Note: the PDK is modified. The flow below ran on IHP SG13G2 with a modified .lib file, in which the cells' delays, pin capacitances and power were randomly rescaled. The results are therefore not those of the original IHP SG13G2. The other PDK files (.lef, .gds, wire RC) are unchanged.

===== src/rtl/door_ctrl.sv =====
// Door sequencer: times opening, hold and closing, drives the 2-bit door animation stage.
// Registered outputs only; STEP_CYCLES per animation step, HOLD_CYCLES fully open.
module door_ctrl #(
  parameter int unsigned STEP_CYCLES = 32'd12_500_000,
  parameter int unsigned HOLD_CYCLES = 32'd100_000_000
) (
  input  logic       clk,
  input  logic       rst,
  input  logic       open_req,
  input  logic       reopen_btn,
  input  logic       close_btn,
  input  logic       moving,
  output logic [1:0] dispStage,
  output logic       door_closed,
  output logic       close_done
);

  typedef enum logic [1:0] {CLOSED, OPENING, HOLD, CLOSING} state_t;

  localparam logic [31:0] STEP_LAST = 32'(STEP_CYCLES - 32'd1);
  localparam logic [31:0] HOLD_LAST = 32'(HOLD_CYCLES - 32'd1);

  state_t      state_q, state_d;
  logic [1:0]  stage_q, stage_d;
  logic [31:0] timer_q, timer_d;
  logic        close_done_q, close_done_d;
  logic        req;

  assign req = open_req | reopen_btn;

  always_ff @(posedge clk) begin
    if (rst) begin
      state_q      <= CLOSED;
      stage_q      <= 2'b00;
      timer_q      <= '0;
      close_done_q <= 1'b0;
    end else begin
      state_q      <= state_d;
      stage_q      <= stage_d;
      timer_q      <= timer_d;
      close_done_q <= close_done_d;
    end
  end

  always_comb begin
    state_d      = state_q;
    stage_d      = stage_q;
    timer_d      = timer_q + 32'd1;
    close_done_d = 1'b0;
    case (state_q)
      CLOSED: begin
        timer_d = '0;
        if (req && !moving) state_d = OPENING;
      end
      OPENING: begin
        // A reversal caught at stage 11 goes straight to HOLD so the stage never wraps.
        if (stage_q == 2'b11) begin
          state_d = HOLD;
          timer_d = '0;
        end else if (timer_q == STEP_LAST) begin
          stage_d = stage_q + 2'd1;
          timer_d = '0;
          if (stage_q == 2'b10) state_d = HOLD;
        end
      end
      HOLD: begin
        if (req) begin
          timer_d = '0;
        end else if (close_btn || (timer_q == HOLD_LAST)) begin
          state_d = CLOSING;
          timer_d = '0;
        end
      end
      CLOSING: begin
        if (req) begin
          state_d = OPENING;
          timer_d = '0;
        end else if (stage_q == 2'b00) begin
          state_d = CLOSED;
          timer_d = '0;
        end else if (timer_q == STEP_LAST) begin
          stage_d = stage_q - 2'd1;
          timer_d = '0;
          if (stage_q == 2'b01) begin
            state_d      = CLOSED;
            close_done_d = 1'b1;
          end
        end
      end
      default: begin
        state_d = CLOSED;
        stage_d = 2'b00;
        timer_d = '0;
      end
    endcase
  end

  always_comb begin
    dispStage   = stage_q;
    door_closed = (state_q == CLOSED);
    close_done  = close_done_q;
  end

endmodule


===== config.mk =====
export PLATFORM = ihp-sg13g2
export DESIGN_NAME = door_ctrl
export DESIGN_NICKNAME = d
export VERILOG_FILES = /design/src/rtl/door_ctrl.sv
export SDC_FILE = /design/constraint.sdc
export NUM_CORES = 1
export LEC_CHECK = 0
export ABC_AREA = 1
export BUFFER_PORTS_ARGS = -buffer_cell sg13g2_buf_4
export CAP_MARGIN = 20
export CORE_MARGIN = 17
export CORE_UTILIZATION = 30
export CTS_BUF_LIST = sg13g2_buf_8
export CTS_CLUSTER_DIAMETER = 30
export CTS_CLUSTER_SIZE = 4
export DETAILED_ROUTE_END_ITERATION = 10
export LIB_FILES = /design/modified/sg13g2_stdcell_typ_1p20V_25C.lib
export PLACE_DENSITY = 0.52
export REMOVE_ABC_BUFFERS = 1
export SETUP_SLACK_MARGIN = 0.1
export SYNTH_ARGS = -nofsm -noshare
export SYNTH_HDL_FRONTEND = slang
export SYNTH_SLANG_ARGS = --single-unit

===== constraint.sdc =====
create_clock -name clk -period 4.23 [get_ports clk]
set_input_delay 0.423 -clock clk [delete_from_list [all_inputs] [get_ports clk]]
set_output_delay 0.423 -clock clk [all_outputs]
set_load 0.02 [all_outputs]

===== ihp-sg13g2_excerpts/config.mk =====
# Some lines of ihp-sg13g2/config.mk
# The design's config.mk overrides what is set with ?=.
export DONT_USE_CELLS += \
sg13g2_lgcp_1 \
sg13g2_sighold \
sg13g2_slgcp_1 \
sg13g2_dfrbp_2
export CORE_MARGIN ?= 17.5
export PLACE_DENSITY ?= 0.65
export MIN_ROUTING_LAYER    ?= Metal2
export MAX_ROUTING_LAYER    ?= Metal5

===== ihp-sg13g2_excerpts/tech.lef =====
# Some lines of ihp-sg13g2/lef/sg13g2_tech.lef
LAYER Metal1
  TYPE ROUTING ;
  DIRECTION HORIZONTAL ;
  PITCH 0.42 ;
  WIDTH 0.16 ;
END Metal1
LAYER Metal2
  TYPE ROUTING ;
  DIRECTION VERTICAL ;
  PITCH 0.48 ;
  WIDTH 0.20 ;
END Metal2
LAYER Metal3
  TYPE ROUTING ;
  DIRECTION HORIZONTAL ;
  PITCH 0.42 ;
  WIDTH 0.20 ;
END Metal3
LAYER Metal4
  TYPE ROUTING ;
  DIRECTION VERTICAL ;
  PITCH 0.48 ;
  WIDTH 0.20 ;
END Metal4
LAYER Metal5
  TYPE ROUTING ;
  DIRECTION HORIZONTAL ;
  PITCH 0.42 ;
  WIDTH 0.20 ;
END Metal5
# Some lines of ihp-sg13g2/lef/sg13g2_stdcell.lef
SITE CoreSite
  CLASS CORE ;
  SIZE 0.48 BY 3.78 ;
END CoreSite

===== ihp-sg13g2_excerpts/setRC.tcl =====
# Some lines of ihp-sg13g2/setRC.tcl
# kohm/um and pF/um, for estimates until the routed wires are extracted.
set_layer_rc -layer Metal2 -resistance 2.53519E-03 -capacitance 1.69121E-04
set_layer_rc -layer Metal3 -resistance 1.54329E-03 -capacitance 1.82832E-04
set_layer_rc -layer Metal4 -resistance 6.31424E-04 -capacitance 1.66454E-04
set_layer_rc -layer Metal5 -resistance 6.84051E-04 -capacitance 8.57431E-05
set_wire_rc -signal -resistance 2.07259E-03 -capacitance 1.73072E-04
set_wire_rc -clock -resistance 2.48603E-03 -capacitance 1.44812E-04

===== ihp-sg13g2_excerpts/modified/cells.lib =====
/* modified .lib: these are not the original PDK's values */
/* Excerpt of the modified library that the flow read. It holds, for a selection of cell families,
   the type with the most instances after synthesis of the first run. It also covers part of the
   worst setup path after synthesis of the first run. Some of that path's arcs have their delay
   table, with only the index points near the path's slews and loads. The other tables are samples,
   cut to their first index points. Other cells, attributes and tables are omitted. */
/* /design/modified/sg13g2_stdcell_typ_1p20V_25C.lib (modified) */
library (sg13g2_stdcell_typ_1p20V_25C) {
  delay_model : table_lookup;
  capacitive_load_unit (1,pf);
  leakage_power_unit : "1pW";
  time_unit : "1ns";
  voltage_unit : "1V";
  nom_voltage : 1.2;
  power_lut_template (POWER_7x7ds1) {
    variable_1 : input_transition_time;
    variable_2 : total_output_net_capacitance;
  }
  lu_table_template (TIMING_DELAY_7x7ds1) {
    variable_1 : input_net_transition;
    variable_2 : total_output_net_capacitance;
  }
  power_lut_template (passive_POWER_7x1ds1) {
    variable_1 : input_transition_time;
  }
  cell (sg13g2_a21oi_1) {
    area : 9.072;
    cell_leakage_power : 48.0803;
    pin (Y) {
      direction : "output";
      function : "!((A1*A2)+B1)";
      timing () {
        related_pin : "A1";
        timing_sense : negative_unate;
        timing_type : combinational;
        cell_fall (TIMING_DELAY_7x7ds1) {
          index_1 ("0.174, 0.3294, 0.6408");
          index_2 ("0.001, 0.0234");
          values ( \
            "0.0833916, 0.204707", \
            "0.10764, 0.260882", \
            "0.141487, 0.344697" \
          );
        }
      }
    }
    pin (A1) {
      direction : "input";
      capacitance : 0.0039181;
    }
    pin (A2) {
      direction : "input";
      capacitance : 0.00396434;
    }
    pin (B1) {
      direction : "input";
      capacitance : 0.00374178;
    }
  }
  cell (sg13g2_and2_1) {
    area : 9.072;
    cell_leakage_power : 64.6767;
    pin (X) {
      direction : "output";
      function : "(A*B)";
      timing () {
        related_pin : "A";
        timing_sense : positive_unate;
        timing_type : combinational;
        cell_rise (TIMING_DELAY_7x7ds1) {
          index_1 ("0.0186, 0.0966");
          index_2 ("0.001, 0.0234, 0.039");
          values ( \
            "0.113369, 0.23099, 0.305722", \
            "0.168413, 0.287699, 0.362301" \
          );
        }
      }
    }
    pin (A) {
      direction : "input";
      capacitance : 0.00294937;
    }
    pin (B) {
      direction : "input";
      capacitance : 0.0029419;
    }
  }
  cell (sg13g2_buf_1) {
    area : 7.2576;
    cell_leakage_power : 90.4599;
    pin (X) {
      direction : "output";
      function : "A";
      timing () {
        related_pin : "A";
        timing_sense : positive_unate;
        timing_type : combinational;
        cell_rise (TIMING_DELAY_7x7ds1) {
          index_1 ("0.0186, 0.0966, 0.174");
          index_2 ("0.001, 0.0234");
          values ( \
            "0.0506949, 0.117621", \
            "0.0846338, 0.152213", \
            "0.105864, 0.174195" \
          );
        }
      }
    }
    pin (A) {
      direction : "input";
      capacitance : 0.00291977;
    }
  }
  cell (sg13g2_dfrbpq_1) {
    area : 48.9888;
    cell_leakage_power : 362.466;
    pin (Q) {
      direction : "output";
      function : "IQ";
      timing () {
        related_pin : "CLK";
        timing_sense : non_unate;
        timing_type : rising_edge;
        cell_rise (TIMING_DELAY_7x7ds1) {
          index_1 ("0.0186, 0.0966, 0.174");
          index_2 ("0.001, 0.0234, 0.039");
          values ( \
            "0.2204, 0.312394, 0.37347", \
            "0.273375, 0.36618, 0.427419", \
            "0.309568, 0.402202, 0.463426" \
          );
        }
      }
    }
    pin (CLK) {
      direction : "input";
      capacitance : 0.00296356;
      internal_power () {
        rise_power (passive_POWER_7x1ds1) {
          index_1 ("0.0186, 0.0966");
          values ( \
            "0.0121515, 0.0117266" \
          );
        }
      }
    }
    pin (D) {
      direction : "input";
      capacitance : 0.00151899;
    }
    pin (RESET_B) {
      direction : "input";
      capacitance : 0.00544273;
    }
    ff (IQ,IQN) {
      clear : "RESET_B'";
      clocked_on : "CLK";
      next_state : "D";
    }
  }
  cell (sg13g2_inv_1) {
    area : 5.4432;
    cell_leakage_power : 36.5419;
    pin (Y) {
      direction : "output";
      function : "!(A)";
      timing () {
        related_pin : "A";
        timing_sense : negative_unate;
        timing_type : combinational;
        cell_rise (TIMING_DELAY_7x7ds1) {
          index_1 ("0.0186, 0.0966, 0.174");
          index_2 ("0.001, 0.0234, 0.039");
          values ( \
            "0.0238551, 0.0984804, 0.148639", \
            "0.0462067, 0.14776, 0.199917", \
            "0.0573728, 0.186795, 0.245035" \
          );
        }
      }
      internal_power () {
        related_pin : "A";
        rise_power (POWER_7x7ds1) {
          index_1 ("0.0186, 0.0966, 0.174");
          index_2 ("0.001, 0.0234");
          values ( \
            "0.00144245, 0.0018549", \
            "0.00144202, 0.00162531", \
            "0.00161633, 0.00157239" \
          );
        }
      }
    }
    pin (A) {
      direction : "input";
      capacitance : 0.00321154;
    }
  }
  cell (sg13g2_nand2_1) {
    area : 7.2576;
    cell_leakage_power : 67.4338;
    pin (Y) {
      direction : "output";
      function : "!(A*B)";
    }
    pin (A) {
      direction : "input";
      capacitance : 0.00357855;
    }
    pin (B) {
      direction : "input";
      capacitance : 0.00369287;
    }
  }
  cell (sg13g2_nand2_2) {
    area : 10.8864;
    pin (Y) {
      direction : "output";
      function : "!(A*B)";
      timing () {
        related_pin : "A";
        timing_sense : negative_unate;
        timing_type : combinational;
        cell_fall (TIMING_DELAY_7x7ds1) {
          index_1 ("0.0966, 0.174, 0.3294");
          index_2 ("0.001, 0.0468, 0.078");
          values ( \
            "0.0647234, 0.225947, 0.315464", \
            "0.080411, 0.273771, 0.36878", \
            "0.101526, 0.349015, 0.46008" \
          );
        }
      }
    }
    pin (A) {
      direction : "input";
      capacitance : 0.00693361;
    }
    pin (B) {
      direction : "input";
      capacitance : 0.00708428;
    }
  }
  cell (sg13g2_nand3_1) {
    area : 9.072;
    pin (Y) {
      direction : "output";
      function : "!(A*B*C)";
      timing () {
        related_pin : "A";
        timing_sense : negative_unate;
        timing_type : combinational;
        cell_fall (TIMING_DELAY_7x7ds1) {
          index_1 ("0.0966, 0.174, 0.3294, 0.6408");
          index_2 ("0.001, 0.0234, 0.039, 0.0648");
          values ( \
            "0.0923294, 0.288718, 0.413196, 0.617981", \
            "0.113892, 0.335598, 0.462539, 0.667707", \
            "0.143834, 0.413905, 0.553445, 0.765892", \
            "0.187328, 0.534246, 0.701258, 0.942353" \
          );
        }
      }
    }
    pin (A) {
      direction : "input";
      capacitance : 0.00357091;
    }
    pin (B) {
      direction : "input";
      capacitance : 0.00373177;
    }
    pin (C) {
      direction : "input";
      capacitance : 0.00369417;
    }
  }
  cell (sg13g2_nor2_1) {
    area : 7.2576;
    cell_leakage_power : 50.5833;
    pin (Y) {
      direction : "output";
      function : "!(A+B)";
      internal_power () {
        related_pin : "B";
        rise_power (POWER_7x7ds1) {
          index_1 ("0.0186, 0.0966");
          index_2 ("0.001, 0.0234");
          values ( \
            "0.00281261, 0.00333868", \
            "0.00270757, 0.00301975" \
          );
        }
      }
    }
    pin (A) {
      direction : "input";
      capacitance : 0.0040441;
    }
    pin (B) {
      direction : "input";
      capacitance : 0.00388235;
    }
  }
  cell (sg13g2_nor4_2) {
    area : 21.7728;
    pin (Y) {
      direction : "output";
      function : "!(A+B+C+D)";
      timing () {
        related_pin : "D";
        timing_sense : negative_unate;
        timing_type : combinational;
        cell_rise (TIMING_DELAY_7x7ds1) {
          index_1 ("0.3294, 0.6408");
          index_2 ("0.001, 0.0468, 0.078");
          values ( \
            "0.135879, 0.47291, 0.668572", \
            "0.174406, 0.580954, 0.790994" \
          );
        }
      }
    }
    pin (A) {
      direction : "input";
      capacitance : 0.00765931;
    }
    pin (B) {
      direction : "input";
      capacitance : 0.00760382;
    }
    pin (C) {
      direction : "input";
      capacitance : 0.00754384;
    }
    pin (D) {
      direction : "input";
      capacitance : 0.00736018;
    }
  }
  cell (sg13g2_o21ai_1) {
    area : 9.072;
    cell_leakage_power : 79.7832;
    pin (Y) {
      direction : "output";
      function : "!((A1+A2)*B1)";
      timing () {
        related_pin : "A1";
        timing_sense : negative_unate;
        timing_type : combinational;
        cell_rise (TIMING_DELAY_7x7ds1) {
          index_1 ("0.0186, 0.0966, 0.174");
          index_2 ("0.001, 0.0234");
          values ( \
            "0.0735256, 0.24599", \
            "0.104883, 0.281635", \
            "0.125272, 0.312142" \
          );
        }
      }
    }
    pin (A1) {
      direction : "input";
      capacitance : 0.0030344;
    }
    pin (A2) {
      direction : "input";
      capacitance : 0.00300654;
    }
    pin (B1) {
      direction : "input";
      capacitance : 0.00288867;
    }
  }
  cell (sg13g2_tiehi) {
    area : 7.2576;
    cell_leakage_power : 24.9684;
    pin (L_HI) {
      direction : "output";
      function : "1";
    }
  }
  cell (sg13g2_xnor2_1) {
    area : 14.5152;
    cell_leakage_power : 151.918;
    pin (Y) {
      direction : "output";
      function : "!(A^B)";
      timing () {
        related_pin : "A";
        timing_sense : non_unate;
        timing_type : combinational;
        cell_rise (TIMING_DELAY_7x7ds1) {
          index_1 ("0.0186, 0.0966");
          index_2 ("0.001, 0.0234, 0.039");
          values ( \
            "0.0897536, 0.307585, 0.455973", \
            "0.135197, 0.360662, 0.50965" \
          );
        }
      }
    }
    pin (A) {
      direction : "input";
      capacitance : 0.00663371;
    }
    pin (B) {
      direction : "input";
      capacitance : 0.00600421;
    }
  }
}

(results with the modified .lib)
Cells and area after synthesis of the first run, for the excerpt's cell types
- cells by type (cell type ; number ; area (sq um)):
    nor2_1 ; 52 ; 377.4
    inv_1 ; 48 ; 261.3
    dfrbpq_1 ; 37 ; 1812.6
    a21oi_1 ; 15 ; 136.1
    nand2_1 ; 13 ; 94.3
    nand3_1 ; 11 ; 99.8
    o21ai_1 ; 10 ; 90.7
    xnor2_1 ; 5 ; 72.6
    nor4_2 ; 1 ; 21.8
    nand2_2 ; 1 ; 10.9
    and2_1 ; 1 ; 9.1
    buf_1 ; 1 ; 7.3
    tiehi ; 1 ; 7.3
    other types (7) ; 61 ; 633.2
    total ; 257 ; 3634.2

Slew, load and delay along the worst setup path after synthesis of the first run
No wires, ideal clock.
- path kind: register to register
- clock arrival at the launching flip-flop: 0.0000 ns
- arcs (cell type ; arc ; edge in and out ; input transition (ns) ; load capacitance (pF) ; cell delay (ns) ; arrival at the output (ns)):
    dfrbpq_1 ; CLK to Q ; rise to rise ; 0.0000 ; 0.0216 ; 0.2922 ; 0.2922
    nand2_2 ; A to Y ; rise to fall ; 0.1357 ; 0.0146 ; 0.1254 ; 0.4176
    nor3_2 ; C to Y ; fall to rise ; 0.0978 ; 0.0154 ; 0.1437 ; 0.5614
    nand3_1 ; A to Y ; rise to fall ; 0.1472 ; 0.0072 ; 0.1652 ; 0.7266
    nor3_2 ; C to Y ; fall to rise ; 0.1362 ; 0.0156 ; 0.1547 ; 0.8813
    nand3_1 ; A to Y ; rise to fall ; 0.1535 ; 0.0272 ; 0.3540 ; 1.2353
    nor4_2 ; D to Y ; fall to rise ; 0.3339 ; 0.0116 ; 0.2143 ; 1.4496
    nand3_1 ; A to Y ; rise to fall ; 0.2038 ; 0.0141 ; 0.2549 ; 1.7045
    nor3_2 ; C to Y ; fall to rise ; 0.2170 ; 0.0140 ; 0.1654 ; 1.8700
    nand3_1 ; A to Y ; rise to fall ; 0.1557 ; 0.0103 ; 0.1987 ; 2.0686
    nor3_2 ; C to Y ; fall to rise ; 0.1688 ; 0.0190 ; 0.1811 ; 2.2498
    a21oi_1 ; A1 to Y ; rise to fall ; 0.1781 ; 0.0040 ; 0.1006 ; 2.3504
    nor3_1 ; B to Y ; fall to rise ; 0.0684 ; 0.0015 ; 0.0965 ; 2.4469
- arrival: 2.4469 ns
- required time: 4.0443 ns
- path slack: 1.5974 ns

(results with the modified .lib)
==> results.json, run 1 <==
{
  "status": "finished clean",
  "worst_clock_skew_ns": 0.00341,
  "hold_start": "timer_q[2]",
  "drc": 0,
  "timing.rr.start": "timer_q[0]",
  "antenna_found_initial": 0,
  "worst_setup_path_end_kind": "flop",
  "grt_pass1_wl_um": 9680,
  "synth_top_cells_by_count": "52 x sg13g2_nor2_1, 48 x sg13g2_inv_1, 37 x sg13g2_dfrbpq_1",
  "report.power.total_uw": 983,
  "data_arrival_critical_path_ns": 3.10,
  "synthFlopType": "sg13g2_dfrbpq_1",
  "netSwitchingPower_uw": 171,
  "rsz0062_at_grt": "false",
  "drtAntennaViolNets": 0,
  "place.gp.congestion": 0.470,
  "holdWs_ns": 0.400,
  "dr_total_vias": 1718,
  "cp_slowest_stage_delay_ns": 0.41,
  "wire_per_inst_um": 18.8,
  "total_die_area_um2": 20800,
  "path_cells": "nand2_2, nor3_2, nand3_1, nor3_2, nand3_1, nor4_2, nand3_1, nor3_2, nand3_1, nor3_2, a21oi_1, nor3_1",
  "syn_area_per_cell_um2": 14.1,
  "clockRootBuffer": "sg13g2_buf_8",
  "clkSlewWorstSetupHoldPaths_ns": 0.03,
  "viasPerCell": 5.44,
  "mappedNetlistArea_um2": 3630,
  "combined_area_of_the_multi_input_logic_cells_um2": 1550,
  "yosysMostFrequentCell": "sg13g2_nor2_1",
  "layout.nets": 321,
  "clock_path_buffers": 2,
  "timing.slew.headroom_pct": 77.7,
  "leading_cell_types_by_total_area_after_synthesis": "sg13g2_dfrbpq_1 50%, sg13g2_nor2_1 10%, sg13g2_nor3_1 7.2%",
  "synth_area_leader_cell": "sg13g2_dfrbpq_1",
  "design_area_um2": 4270,
  "chipWidth_um": 144,
  "seqCellArea_um2": 1810,
  "final.fill_count": 768,
  "synth_top_area_share_pct": 49.9,
  "ys_seq_elements": 37,
  "ys.warnings.count": 1,
  "row_count": 28,
  "criticalPathCategory": "reg -> reg",
  "max-vdd-ir-drop_uv": 2550,
  "cp-endpoint": "timer_q[30]",
  "drt_iter0_drc": 65,
  "drt_pass1_iterations": 4,
  "die_y_um": 144,
  "postCtsResizedCells": 0,
  "h-tree-depth": 3,
  "power_frac_comb_pct": 10.8,
  "fin_setup_tns_ns": 0,
  "critical_path_buf_inv_count": 0,
  "worst-path-max-fanout": 5,
  "cts.hold.buffers_added": 0,
  "cts.sink_count": 37,
  "tap-cell-count": 0,
  "worstHoldPathCells": 2,
  "clk-insertion-delay-late_ns": 0.19,
  "area_delta_synth_final_pct": 17.5,
  "crit-reg2reg-capture": "timer_q[30]",
  "drv_cap": 0,
  "yosys.cell_types.count": 20,
  "synthCells": 257,
  "global_route.overflow_total": 0,
  "total_leakage_power_nw": 213,
  "tightest_slew_ns": 0.560,
  "slew_violations": 0,
  "critical-path-top-delay-family": "simple AND/OR/NAND/NOR gates",
  "timing.critical_path.from": "timer_q[0]",
  "critical-path-slowest-cell": "sg13g2_nand3_1",
  "finish.cell_count_without_fillers": 316,
  "place_area_um2": 4040,
  "max_clock_freq_mhz": 322,
  "n_antenna_cell": 0,
  "drive_gt1_share_pct": 8.23,
  "hold_path.class": "reg -> reg",
  "initial_core_util_pct": 31.4,
  "power-per-cell-area_nw_per_um2": 230,
  "post_detailed_placement_half_perimeter_wirelength_um": 4710,
  "wl_um": 5940,
  "timing.final.crit_share_pct": 73.4,
  "gr-usage-all-layers_pct": 4.19,
  "floorplan.core_area_um2": 11600,
  "power.switching_fraction_pct": 17.4,
  "drv_fanout": 0,
  "timing.final.setup_violations": 0,
  "tritoncts.num_buffers": 9,
  "clock_share_of_power_pct": 33.9,
  "worst_setup_path_start_kind": "flop",
  "critical_path_rt_ns": 4.23,
  "report.final.hold_viol_count": 0,
  "rr_worst_depth": 12,
  "rrSetupSlack_ns": 1.13,
  "pin_count_of_the_biggest_net_entering_global_routing": 9,
  "io_pins": 10,
  "cp_num_cells": 12,
  "setup_repair_bufs_after_cts": 0,
  "placedCellCount": 304,
  "port_buffers": 9,
  "yosysSeqAreaShare_pct": 49.9,
  "internal-power_uw": 811,
  "final_period_minus_worst_setup_slack_ns": 3.10,
  "fraction_of_power_consumed_by_sequential_logic_pct": 55.3,
  "tritoncts": "built",
  "first_global_vias": 1686
}
worst min-delay path by stage:
stage	to
2_1_floorplan	timer_q[2]
3_3_place_gp	timer_q[2]
3_5_place_dp	timer_q[2]
4_1_cts	dispStage[1]
5_1_grt	dispStage[1]
6_report	timer_q[2]
cells by family after synthesis:
family / after synthesis / synth area share (%)
simple gates: 139 / 33.9
buf+inv: 49 / 7.39
flops: 37 / 49.9
compound gates: 26 / 6.64
xor+xnor: 5 / 2.00
other cells: 1 / 0.200
registers in the layout, indices dropped and copies added (netlist names):
signal,flops
state_q,2
close_done,1
timer_q,32
dispStage,2
power by group through the flow:
stage / Clock (mW) / Combinational (mW) / Sequential, mW
3_5_place_dp: 0 / 0.108 / 0.548
6_report: 0.333 / 0.106 / 0.544
3_3_place_gp: 0 / 0.108 / 0.548
5_1_grt: 0.355 / 0.120 / 0.545
4_1_cts: 0.342 / 0.109 / 0.543
2_1_floorplan: 0 / 0.0752 / 0.547
metrics by stage:
| stage | utilization [%] | setup slack, ns |
|---|---|---|
| global route | 36.9 | 0.760 |
| global placement | 34.9 | 1.18 |
| CTS | 36.9 | 1.13 |
| finish | 36.9 | 1.13 |
| floorplan | - | 1.59 |
| detailed placement | 34.9 | 1.14 |
tightest hold or removal path, delay by kind of cell (launching register included):
| family | cells | cell delay (ns) |
|---|---|---|
| and+or+nand+nor | 1 | 0.04 |
| DFF | 1 | 0.25 |
| AOI/OAI and AO/OA | 1 | 0.05 |
routing by layer:
layer / wire length (um) / GRT usage, % / vias to the layer above
Metal4: 118 / 0 / 0
Metal3: 2730 / 7.16 / 18
Metal2: 3090 / 9.90 / 739
Metal1: - / - / 961
Metal5: 0 / 0 / -
layout by cell type, fill, tap and decap left out, drive strengths merged:
| cell | instances |
|---|---|
| a21oi | 15 |
| a221oi | 1 |
| and2 | 1 |
| buf | 21 |
| dfrbpq | 37 |
| inv | 51 |
| nand2 | 14 |
| nand2b | 3 |
| nand3 | 11 |
| nand4 | 9 |
| nor2 | 52 |
| nor2b | 5 |
| nor3 | 35 |
| nor4 | 9 |
| o21ai | 10 |
| tiehi | 37 |
| xnor2 | 5 |
layout make-up:
cell class	instances	share of cell area, %
clock buffer	9	4.97
clock inverter	3	0.382
inverter	48	6.12
multi-input combinational	170	36.2
sequential	37	42.5
tie	37	6.29
timing repair buffer	12	3.57
Power figures use the tool's default switching activity.
==> run 2, diff against run 1 <==
--- a/config.mk
+++ b/config.mk
@@ -5,7 +5,7 @@
 export SDC_FILE = /design/constraint.sdc
 export NUM_CORES = 1
 export LEC_CHECK = 0
-export ABC_AREA = 1
+export ABC_AREA = 0
 export BUFFER_PORTS_ARGS = -buffer_cell sg13g2_buf_4
 export CAP_MARGIN = 20
 export CORE_MARGIN = 17
@@ -15,7 +15,7 @@
 export CTS_CLUSTER_SIZE = 4
 export DETAILED_ROUTE_END_ITERATION = 10
 export LIB_FILES = /design/modified/sg13g2_stdcell_typ_1p20V_25C.lib
-export PLACE_DENSITY = 0.52
+export PLACE_DENSITY = 0.54
 export REMOVE_ABC_BUFFERS = 1
 export SETUP_SLACK_MARGIN = 0.1
 export SYNTH_ARGS = -nofsm -noshare
==> constraint.sdc (replaced) <==
create_clock -name clk -period 2.5 [get_ports clk]
set_input_delay 0.25 -clock clk [delete_from_list [all_inputs] [get_ports clk]]
set_output_delay 0.25 -clock clk [all_outputs]
set_load 0.02 [all_outputs]
(results with the modified .lib)
==> run 2 against run 1 <==
Against the previous run: core utilization grew 0.16 points; sequential power increased by 67%; first-iteration DRC count shrank 42%; area after synthesis up 0.20%; highest routed layer unchanged; die area grew 0.15%.
==> results.json, run 2 <==
{
  "cts.sink_count": 37,
  "row_count": 28,
  "cts.hold.buffers_added": 0,
  "timing.final.setup_violations": 0,
  "initial_core_util_pct": 31.4,
  "synth_area_leader_cell": "sg13g2_dfrbpq_1",
  "report.final.hold_viol_count": 0,
  "synth_top_cells_by_count": "46 x sg13g2_nor2_1, 37 x sg13g2_dfrbpq_1, 16 x sg13g2_nand2_1, 16 x sg13g2_xnor2_1, 16 x sg13g2_xor2_1",
  "tritoncts": "built",
  "ys.warnings.count": 1,
  "total_leakage_power_nw": 215,
  "synthCells": 220,
  "worst-path-max-fanout": 5,
  "drc": 0,
  "critical_path_rt_ns": 2.51,
  "fin_setup_tns_ns": 0,
  "worst_setup_path_end_kind": "flop",
  "data_arrival_critical_path_ns": 2.22,
  "area_delta_synth_final_pct": 17.7,
  "worst_setup_path_start_kind": "flop",
  "place.gp.congestion": 0.436,
  "tap-cell-count": 0,
  "status": "finished clean",
  "first_global_vias": 1526,
  "final.fill_count": 745,
  "max_clock_freq_mhz": 454,
  "cp_slowest_stage_delay_ns": 0.44,
  "syn_area_per_cell_um2": 16.6,
  "synth_top_area_share_pct": 49.8,
  "layout.nets": 286,
  "antenna_found_initial": 0,
  "drt_iter0_drc": 38,
  "seqCellArea_um2": 1810,
  "io_pins": 10,
  "drt_pass1_iterations": 4,
  "clkSlewWorstSetupHoldPaths_ns": 0.03,
  "grt_pass1_wl_um": 8860,
  "post_detailed_placement_half_perimeter_wirelength_um": 4220,
  "n_antenna_cell": 0,
  "global_route.overflow_total": 0,
  "top_register": "timer_q",
  "h-tree-depth": 3,
  "final_period_minus_worst_setup_slack_ns": 2.20,
  "die_y_um": 144,
  "timing.slew.headroom_pct": 89.4,
  "path_cells": "and4_2, nand4_1, nor4_2, nand4_1, xnor2_1, nor2_1",
  "yosys.cell_types.count": 32,
  "commonest_cells_after_routing_fill_and_taps_aside": "46 x sg13g2_nor2_1, 37 x sg13g2_dfrbpq_1, 37 x sg13g2_tiehi",
  "port_buffers": 9,
  "floorplan.core_area_um2": 11600,
  "drv_fanout": 0,
  "clockRootBuffer": "sg13g2_buf_8",
  "slew_violations": 0,
  "timing.final.crit_share_pct": 88.2,
  "ys_seq_elements": 37,
  "largest_register_ff_count": 32,
  "drv_cap": 0,
  "clk-insertion-delay-late_ns": 0.19,
  "tightest_slew_ns": 0.266,
  "critical_path_buf_inv_count": 0,
  "final_core_occ_pct": 37.0,
  "clock_path_buffers": 2,
  "max-vdd-ir-drop_uv": 2130,
  "dr_total_vias": 1495,
  "worst_clock_skew_ns": 0.00279,
  "critical-path-top-delay-family": "simple AND/OR/NAND/NOR gates",
  "criticalPathCategory": "reg -> reg",
  "yosysSeqAreaShare_pct": 49.8,
  "tritoncts.num_buffers": 9,
  "gr-usage-all-layers_pct": 3.80,
  "crit_top_cell": "sg13g2_nand4_1",
  "hold_path.class": "in -> reg",
  "mappedNetlistArea_um2": 3640,
  "synthFlopType": "sg13g2_dfrbpq_1",
  "total_die_area_um2": 20800,
  "viasPerCell": 5.32,
  "wl_um": 5370,
  "drive_gt1_share_pct": 8.90,
  "critical-path-slowest-cell": "sg13g2_and4_2",
  "chipWidth_um": 144,
  "combined_area_of_the_multi_input_logic_cells_um2": 1730,
  "leading_cell_types_by_total_area_after_synthesis": "sg13g2_dfrbpq_1 50%, sg13g2_nor2_1 9.2%, sg13g2_xnor2_1 6.4%",
  "wire_per_inst_um": 19.1,
  "yosysMostFrequentCell": "sg13g2_nor2_1",
  "leading_cell_type_in_the_layout_fill_and_taps_excluded": "sg13g2_nor2_1",
  "pin_count_of_the_biggest_net_entering_global_routing": 9,
  "drtAntennaViolNets": 0,
  "rsz0062_at_grt": "false",
  "power-per-cell-area_nw_per_um2": 376
}
## run 2: cell count changes after synthesis, sizes merged, moves of 4 or more
| cell | delta |
|---|---|
| inv | -41 |
| o21ai | -5 |
| a21oi | -8 |
| and3 | +7 |
| nor2 | -6 |
| xor2 | +16 |
| buf | +6 |
| xnor2 | +11 |
| nor2b | -4 |
| nor3 | -31 |
| and2 | +6 |
## run 2: power breakdown
group	internal, mW	switching, mW
combinational	0.0594	0.0752
sequential	0.899	0.0103
clock	0.393	0.172
## run 2: kinds of logic after synthesis
group / after synthesis / share of synthesized area (%)
other: 1 / 0.199
AOI/OAI and AO/OA: 14 / 3.74
muxes: 1 / 0.498
xor gates and xnor gates: 32 / 12.8
DFF: 37 / 49.8
and+or+nand+nor: 121 / 30.4
buffers and inverters: 14 / 2.59
## run 2: per-layer routing
layer / wire (um) / vias up / GRT usage, % / part of all wire, %
Metal1: - / 859 / - / -
Metal2: 3000 / 632 / 9.57 / 56
Metal3: 2360 / 4 / 6.05 / 44
Metal4: 8 / 0 / 0 / 0.15
Metal5: 0 / - / 0 / 0
## run 2: area by class of cell
class / count / area share [%]
Sequential cell: 37 / 42.3
Multi-Input combinational cell: 168 / 40.3
Timing Repair Buffer: 20 / 4.95
Clock inverter: 3 / 0.381
Inverter: 7 / 0.889
Clock buffer: 9 / 4.95
Tie cell: 37 / 6.26
## run 2: path summary, 6_finish.rpt
path	start	end	slack (ns)	depth (start not counted)
worst max-delay path	timer_q[0]	timer_q[30]	0.30	6
worst min-delay path	rst	dispStage[0]	0.25	2
worst max register to register	timer_q[0]	timer_q[30]	0.30	6
worst min register to register	timer_q[31]	timer_q[31]	0.43	2
## run 2: per-stage QoR
stage	setup slack, ns	cell area, um^2	hold WS [ns]	power (mW)	std cells
floorplan	0.219	3850	0.322	0.999	249
global placement	0.317	4040	0.417	1.05	267
detailed placement	0.249	4040	0.426	1.05	267
CTS	0.223	4270	0.246	1.62	279
global route	0.123	4290	0.243	1.66	281
finish	0.295	4290	0.254	1.61	281
## run 2: timing repair
action / CTS / global route
endpoints found under the setup margin: 0 / 6
setup buffers: 0 / 2
resized for setup: 0 / 0
==> run 3, diff against run 2 <==
==> constraint.sdc (replaced) <==
create_clock -name clk -period 1.95 [get_ports clk]
set_input_delay 0.195 -clock clk [delete_from_list [all_inputs] [get_ports clk]]
set_output_delay 0.195 -clock clk [all_outputs]
set_load 0.02 [all_outputs]
(results with the modified .lib)
==> run 3 against run 2 <==
Against the previous run: maximum frequency increased by 15%; total power is 31% higher; largest cell class is now multi-input gates; global-route usage up 0.34 points; first-iteration DRC count rose by 84%; worst setup slack got worse by 0.27 ns; highest routed layer unchanged; core utilization up 4.7 points; die area stayed put; critical path type unchanged; non-clock buffer count grew 47; sequential share of layout area down 4.7 points; hold slack worse by 0.057 ns; critical path depth increased by 3.
==> results.json, run 3 (synthesis gave the netlist of run 2 again) <==
{
  "total_leakage_power_nw": 207,
  "grt_pass1_wl_um": 9810,
  "gr-usage-all-layers_pct": 4.14,
  "worst-path-max-fanout": 3,
  "data_arrival_critical_path_ns": 1.94,
  "top_register": "timer_q",
  "drc": 0,
  "total_die_area_um2": 20800,
  "clk-insertion-delay-late_ns": 0.19,
  "seqCellArea_um2": 1820,
  "n_antenna_cell": 0,
  "dr_total_vias": 1653,
  "placedCellCount": 300,
  "report.power.total_mw": 2.11,
  "rr_worst_depth": 9,
  "drt_iter0_drc": 70,
  "timing.final.setup_violations": 0,
  "io_pins": 10,
  "rsz0062_at_grt": "true",
  "h-tree-depth": 3,
  "drv_fanout": 0,
  "hold_start": "rst",
  "tritoncts": "built",
  "finish.cell_count_without_fillers": 328,
  "layout.nets": 333,
  "tritoncts.num_buffers": 9,
  "fin_setup_tns_ns": 0,
  "critical_path_rt_ns": 1.96,
  "clock_path_buffers": 2,
  "largest_register_ff_count": 32,
  "max-vdd-ir-drop_uv": 7850,
  "tap-cell-count": 0,
  "combined_area_of_the_multi_input_logic_cells_um2": 1830,
  "first_global_vias": 1727,
  "floorplan.core_area_um2": 11600,
  "cts.hold.buffers_added": 0,
  "report.final.hold_viol_count": 0,
  "port_buffers": 9,
  "rrSetupSlack_ns": 0.02,
  "timing.rr.start": "timer_q[0]",
  "wire_per_inst_um": 17.7,
  "drt_pass1_iterations": 4,
  "holdWs_ns": 0.198,
  "dr_wl_metal4_um": 22,
  "timing.slew.headroom_pct": 90.6,
  "area_delta_synth_final_pct": 32.8,
  "power-per-cell-area_nw_per_um2": 436,
  "drive_gt1_share_pct": 19.2,
  "crit-reg2reg-capture": "timer_q[29]",
  "worst_clock_skew_ns": 0.00371,
  "status": "finished clean",
  "clkSlewWorstSetupHoldPaths_ns": 0.03,
  "post_detailed_placement_half_perimeter_wirelength_um": 4390,
  "timing.final.crit_share_pct": 98.7,
  "slew_violations": 0,
  "drv_cap": 0,
  "die_y_um": 144,
  "drtAntennaViolNets": 0,
  "antenna_found_initial": 0,
  "hold_path.class": "in -> reg",
  "commonest_cells_after_routing_fill_and_taps_aside": "43 x sg13g2_buf_1, 37 x sg13g2_tiehi, 35 x sg13g2_dfrbpq_1, 34 x sg13g2_nor2_1",
  "leading_cell_type_in_the_layout_fill_and_taps_excluded": "sg13g2_buf_1",
  "worst_setup_path_end_kind": "flop",
  "viasPerCell": 5.04,
  "worst_setup_path_start_kind": "flop",
  "row_count": 28,
  "end_point_of_the_most_critical_hold_path": "dispStage[0]",
  "criticalPathCategory": "reg -> reg",
  "clockRootBuffer": "sg13g2_buf_8",
  "tightest_slew_ns": 0.236,
  "detail_route.wirelength.metal2_um": 3260,
  "initial_core_util_pct": 31.4,
  "wl_um": 5800,
  "place.gp.congestion": 0.436,
  "final.fill_count": 722,
  "detailroute.wirelength.metal3_um": 2520,
  "global_route.overflow_total": 0,
  "worstHoldPathCells": 2,
  "final_period_minus_worst_setup_slack_ns": 1.93,
  "cts.sink_count": 37,
  "pin_count_of_the_biggest_net_entering_global_routing": 9,
  "chipWidth_um": 144,
  "max_clock_freq_mhz": 519
}
==> run 3: worst max-delay path, cell delays in order (launching register included) <==
cell and delay [ns]:
sg13g2_dfrbpq_1 0.25, sg13g2_and4_2 0.37, sg13g2_buf_2 0.12, sg13g2_nand4_1 0.16
sg13g2_buf_1 0.12, sg13g2_nor4_2 0.16, sg13g2_buf_2 0.14, sg13g2_nand3_1 0.14
sg13g2_xor2_1 0.22, sg13g2_nor2_1 0.08
==> run 3: layer usage <==
layer | vias to the layer above | share of wire [%] | GRT usage, %
Metal1 | 952 | - | -
Metal2 | 694 | 56 | 10.0
Metal3 | 7 | 43 | 6.91
Metal4 | 0 | 0.38 | 0
Metal5 | - | 0 | 0
==> run 3: cell type report <==
class,count,share of cell area (%)
Multi-Input combinational cell,168,37.8
Sequential cell,37,37.5
Timing Repair Buffer,67,13.5
Tie cell,37,5.55
Clock buffer,9,4.39
Inverter,7,0.788
Clock inverter,3,0.338
==> run 3: how the worst max path moves through the flow <==
stage	from	endpoint	slack (ns)	depth (start not counted)
global placement	timer_q[3]	timer_q[15]	-0.09	7
finish	timer_q[0]	timer_q[29]	0.02	9
global route	timer_q[0]	timer_q[3]	-0.11	11
CTS	timer_q[12]	state_q[1]	0.02	6
floorplan	timer_q[0]	timer_q[14]	-0.33	6
detailed placement	timer_q[3]	timer_q[15]	-0.09	7
==> run 3: what timing repair did <==
action / CTS / global route
cloned: 0 / 0
setup buffers: 8 / 8
setup endpoints to repair: 33 / 36
gates resized for setup: 25 / 9
pin swaps: 12 / 8
endpoints found under the hold margin: 0 / 0
==> run 3: power breakdown <==
part / switching (mW) / internal, mW
sequential: 0.0100 / 1.15
combinational: 0.110 / 0.107
clock: 0.225 / 0.504
==> run 3: stage by stage <==
step	cell area [um^2]	utilization, %	setup slack, ns
floorplan	3850	-	-0.331
global placement	4330	37.4	-0.0897
detailed placement	4330	37.4	-0.0872
CTS	4730	40.9	0.0197
global route	4840	41.8	-0.112
finish	4840	41.8	0.0249
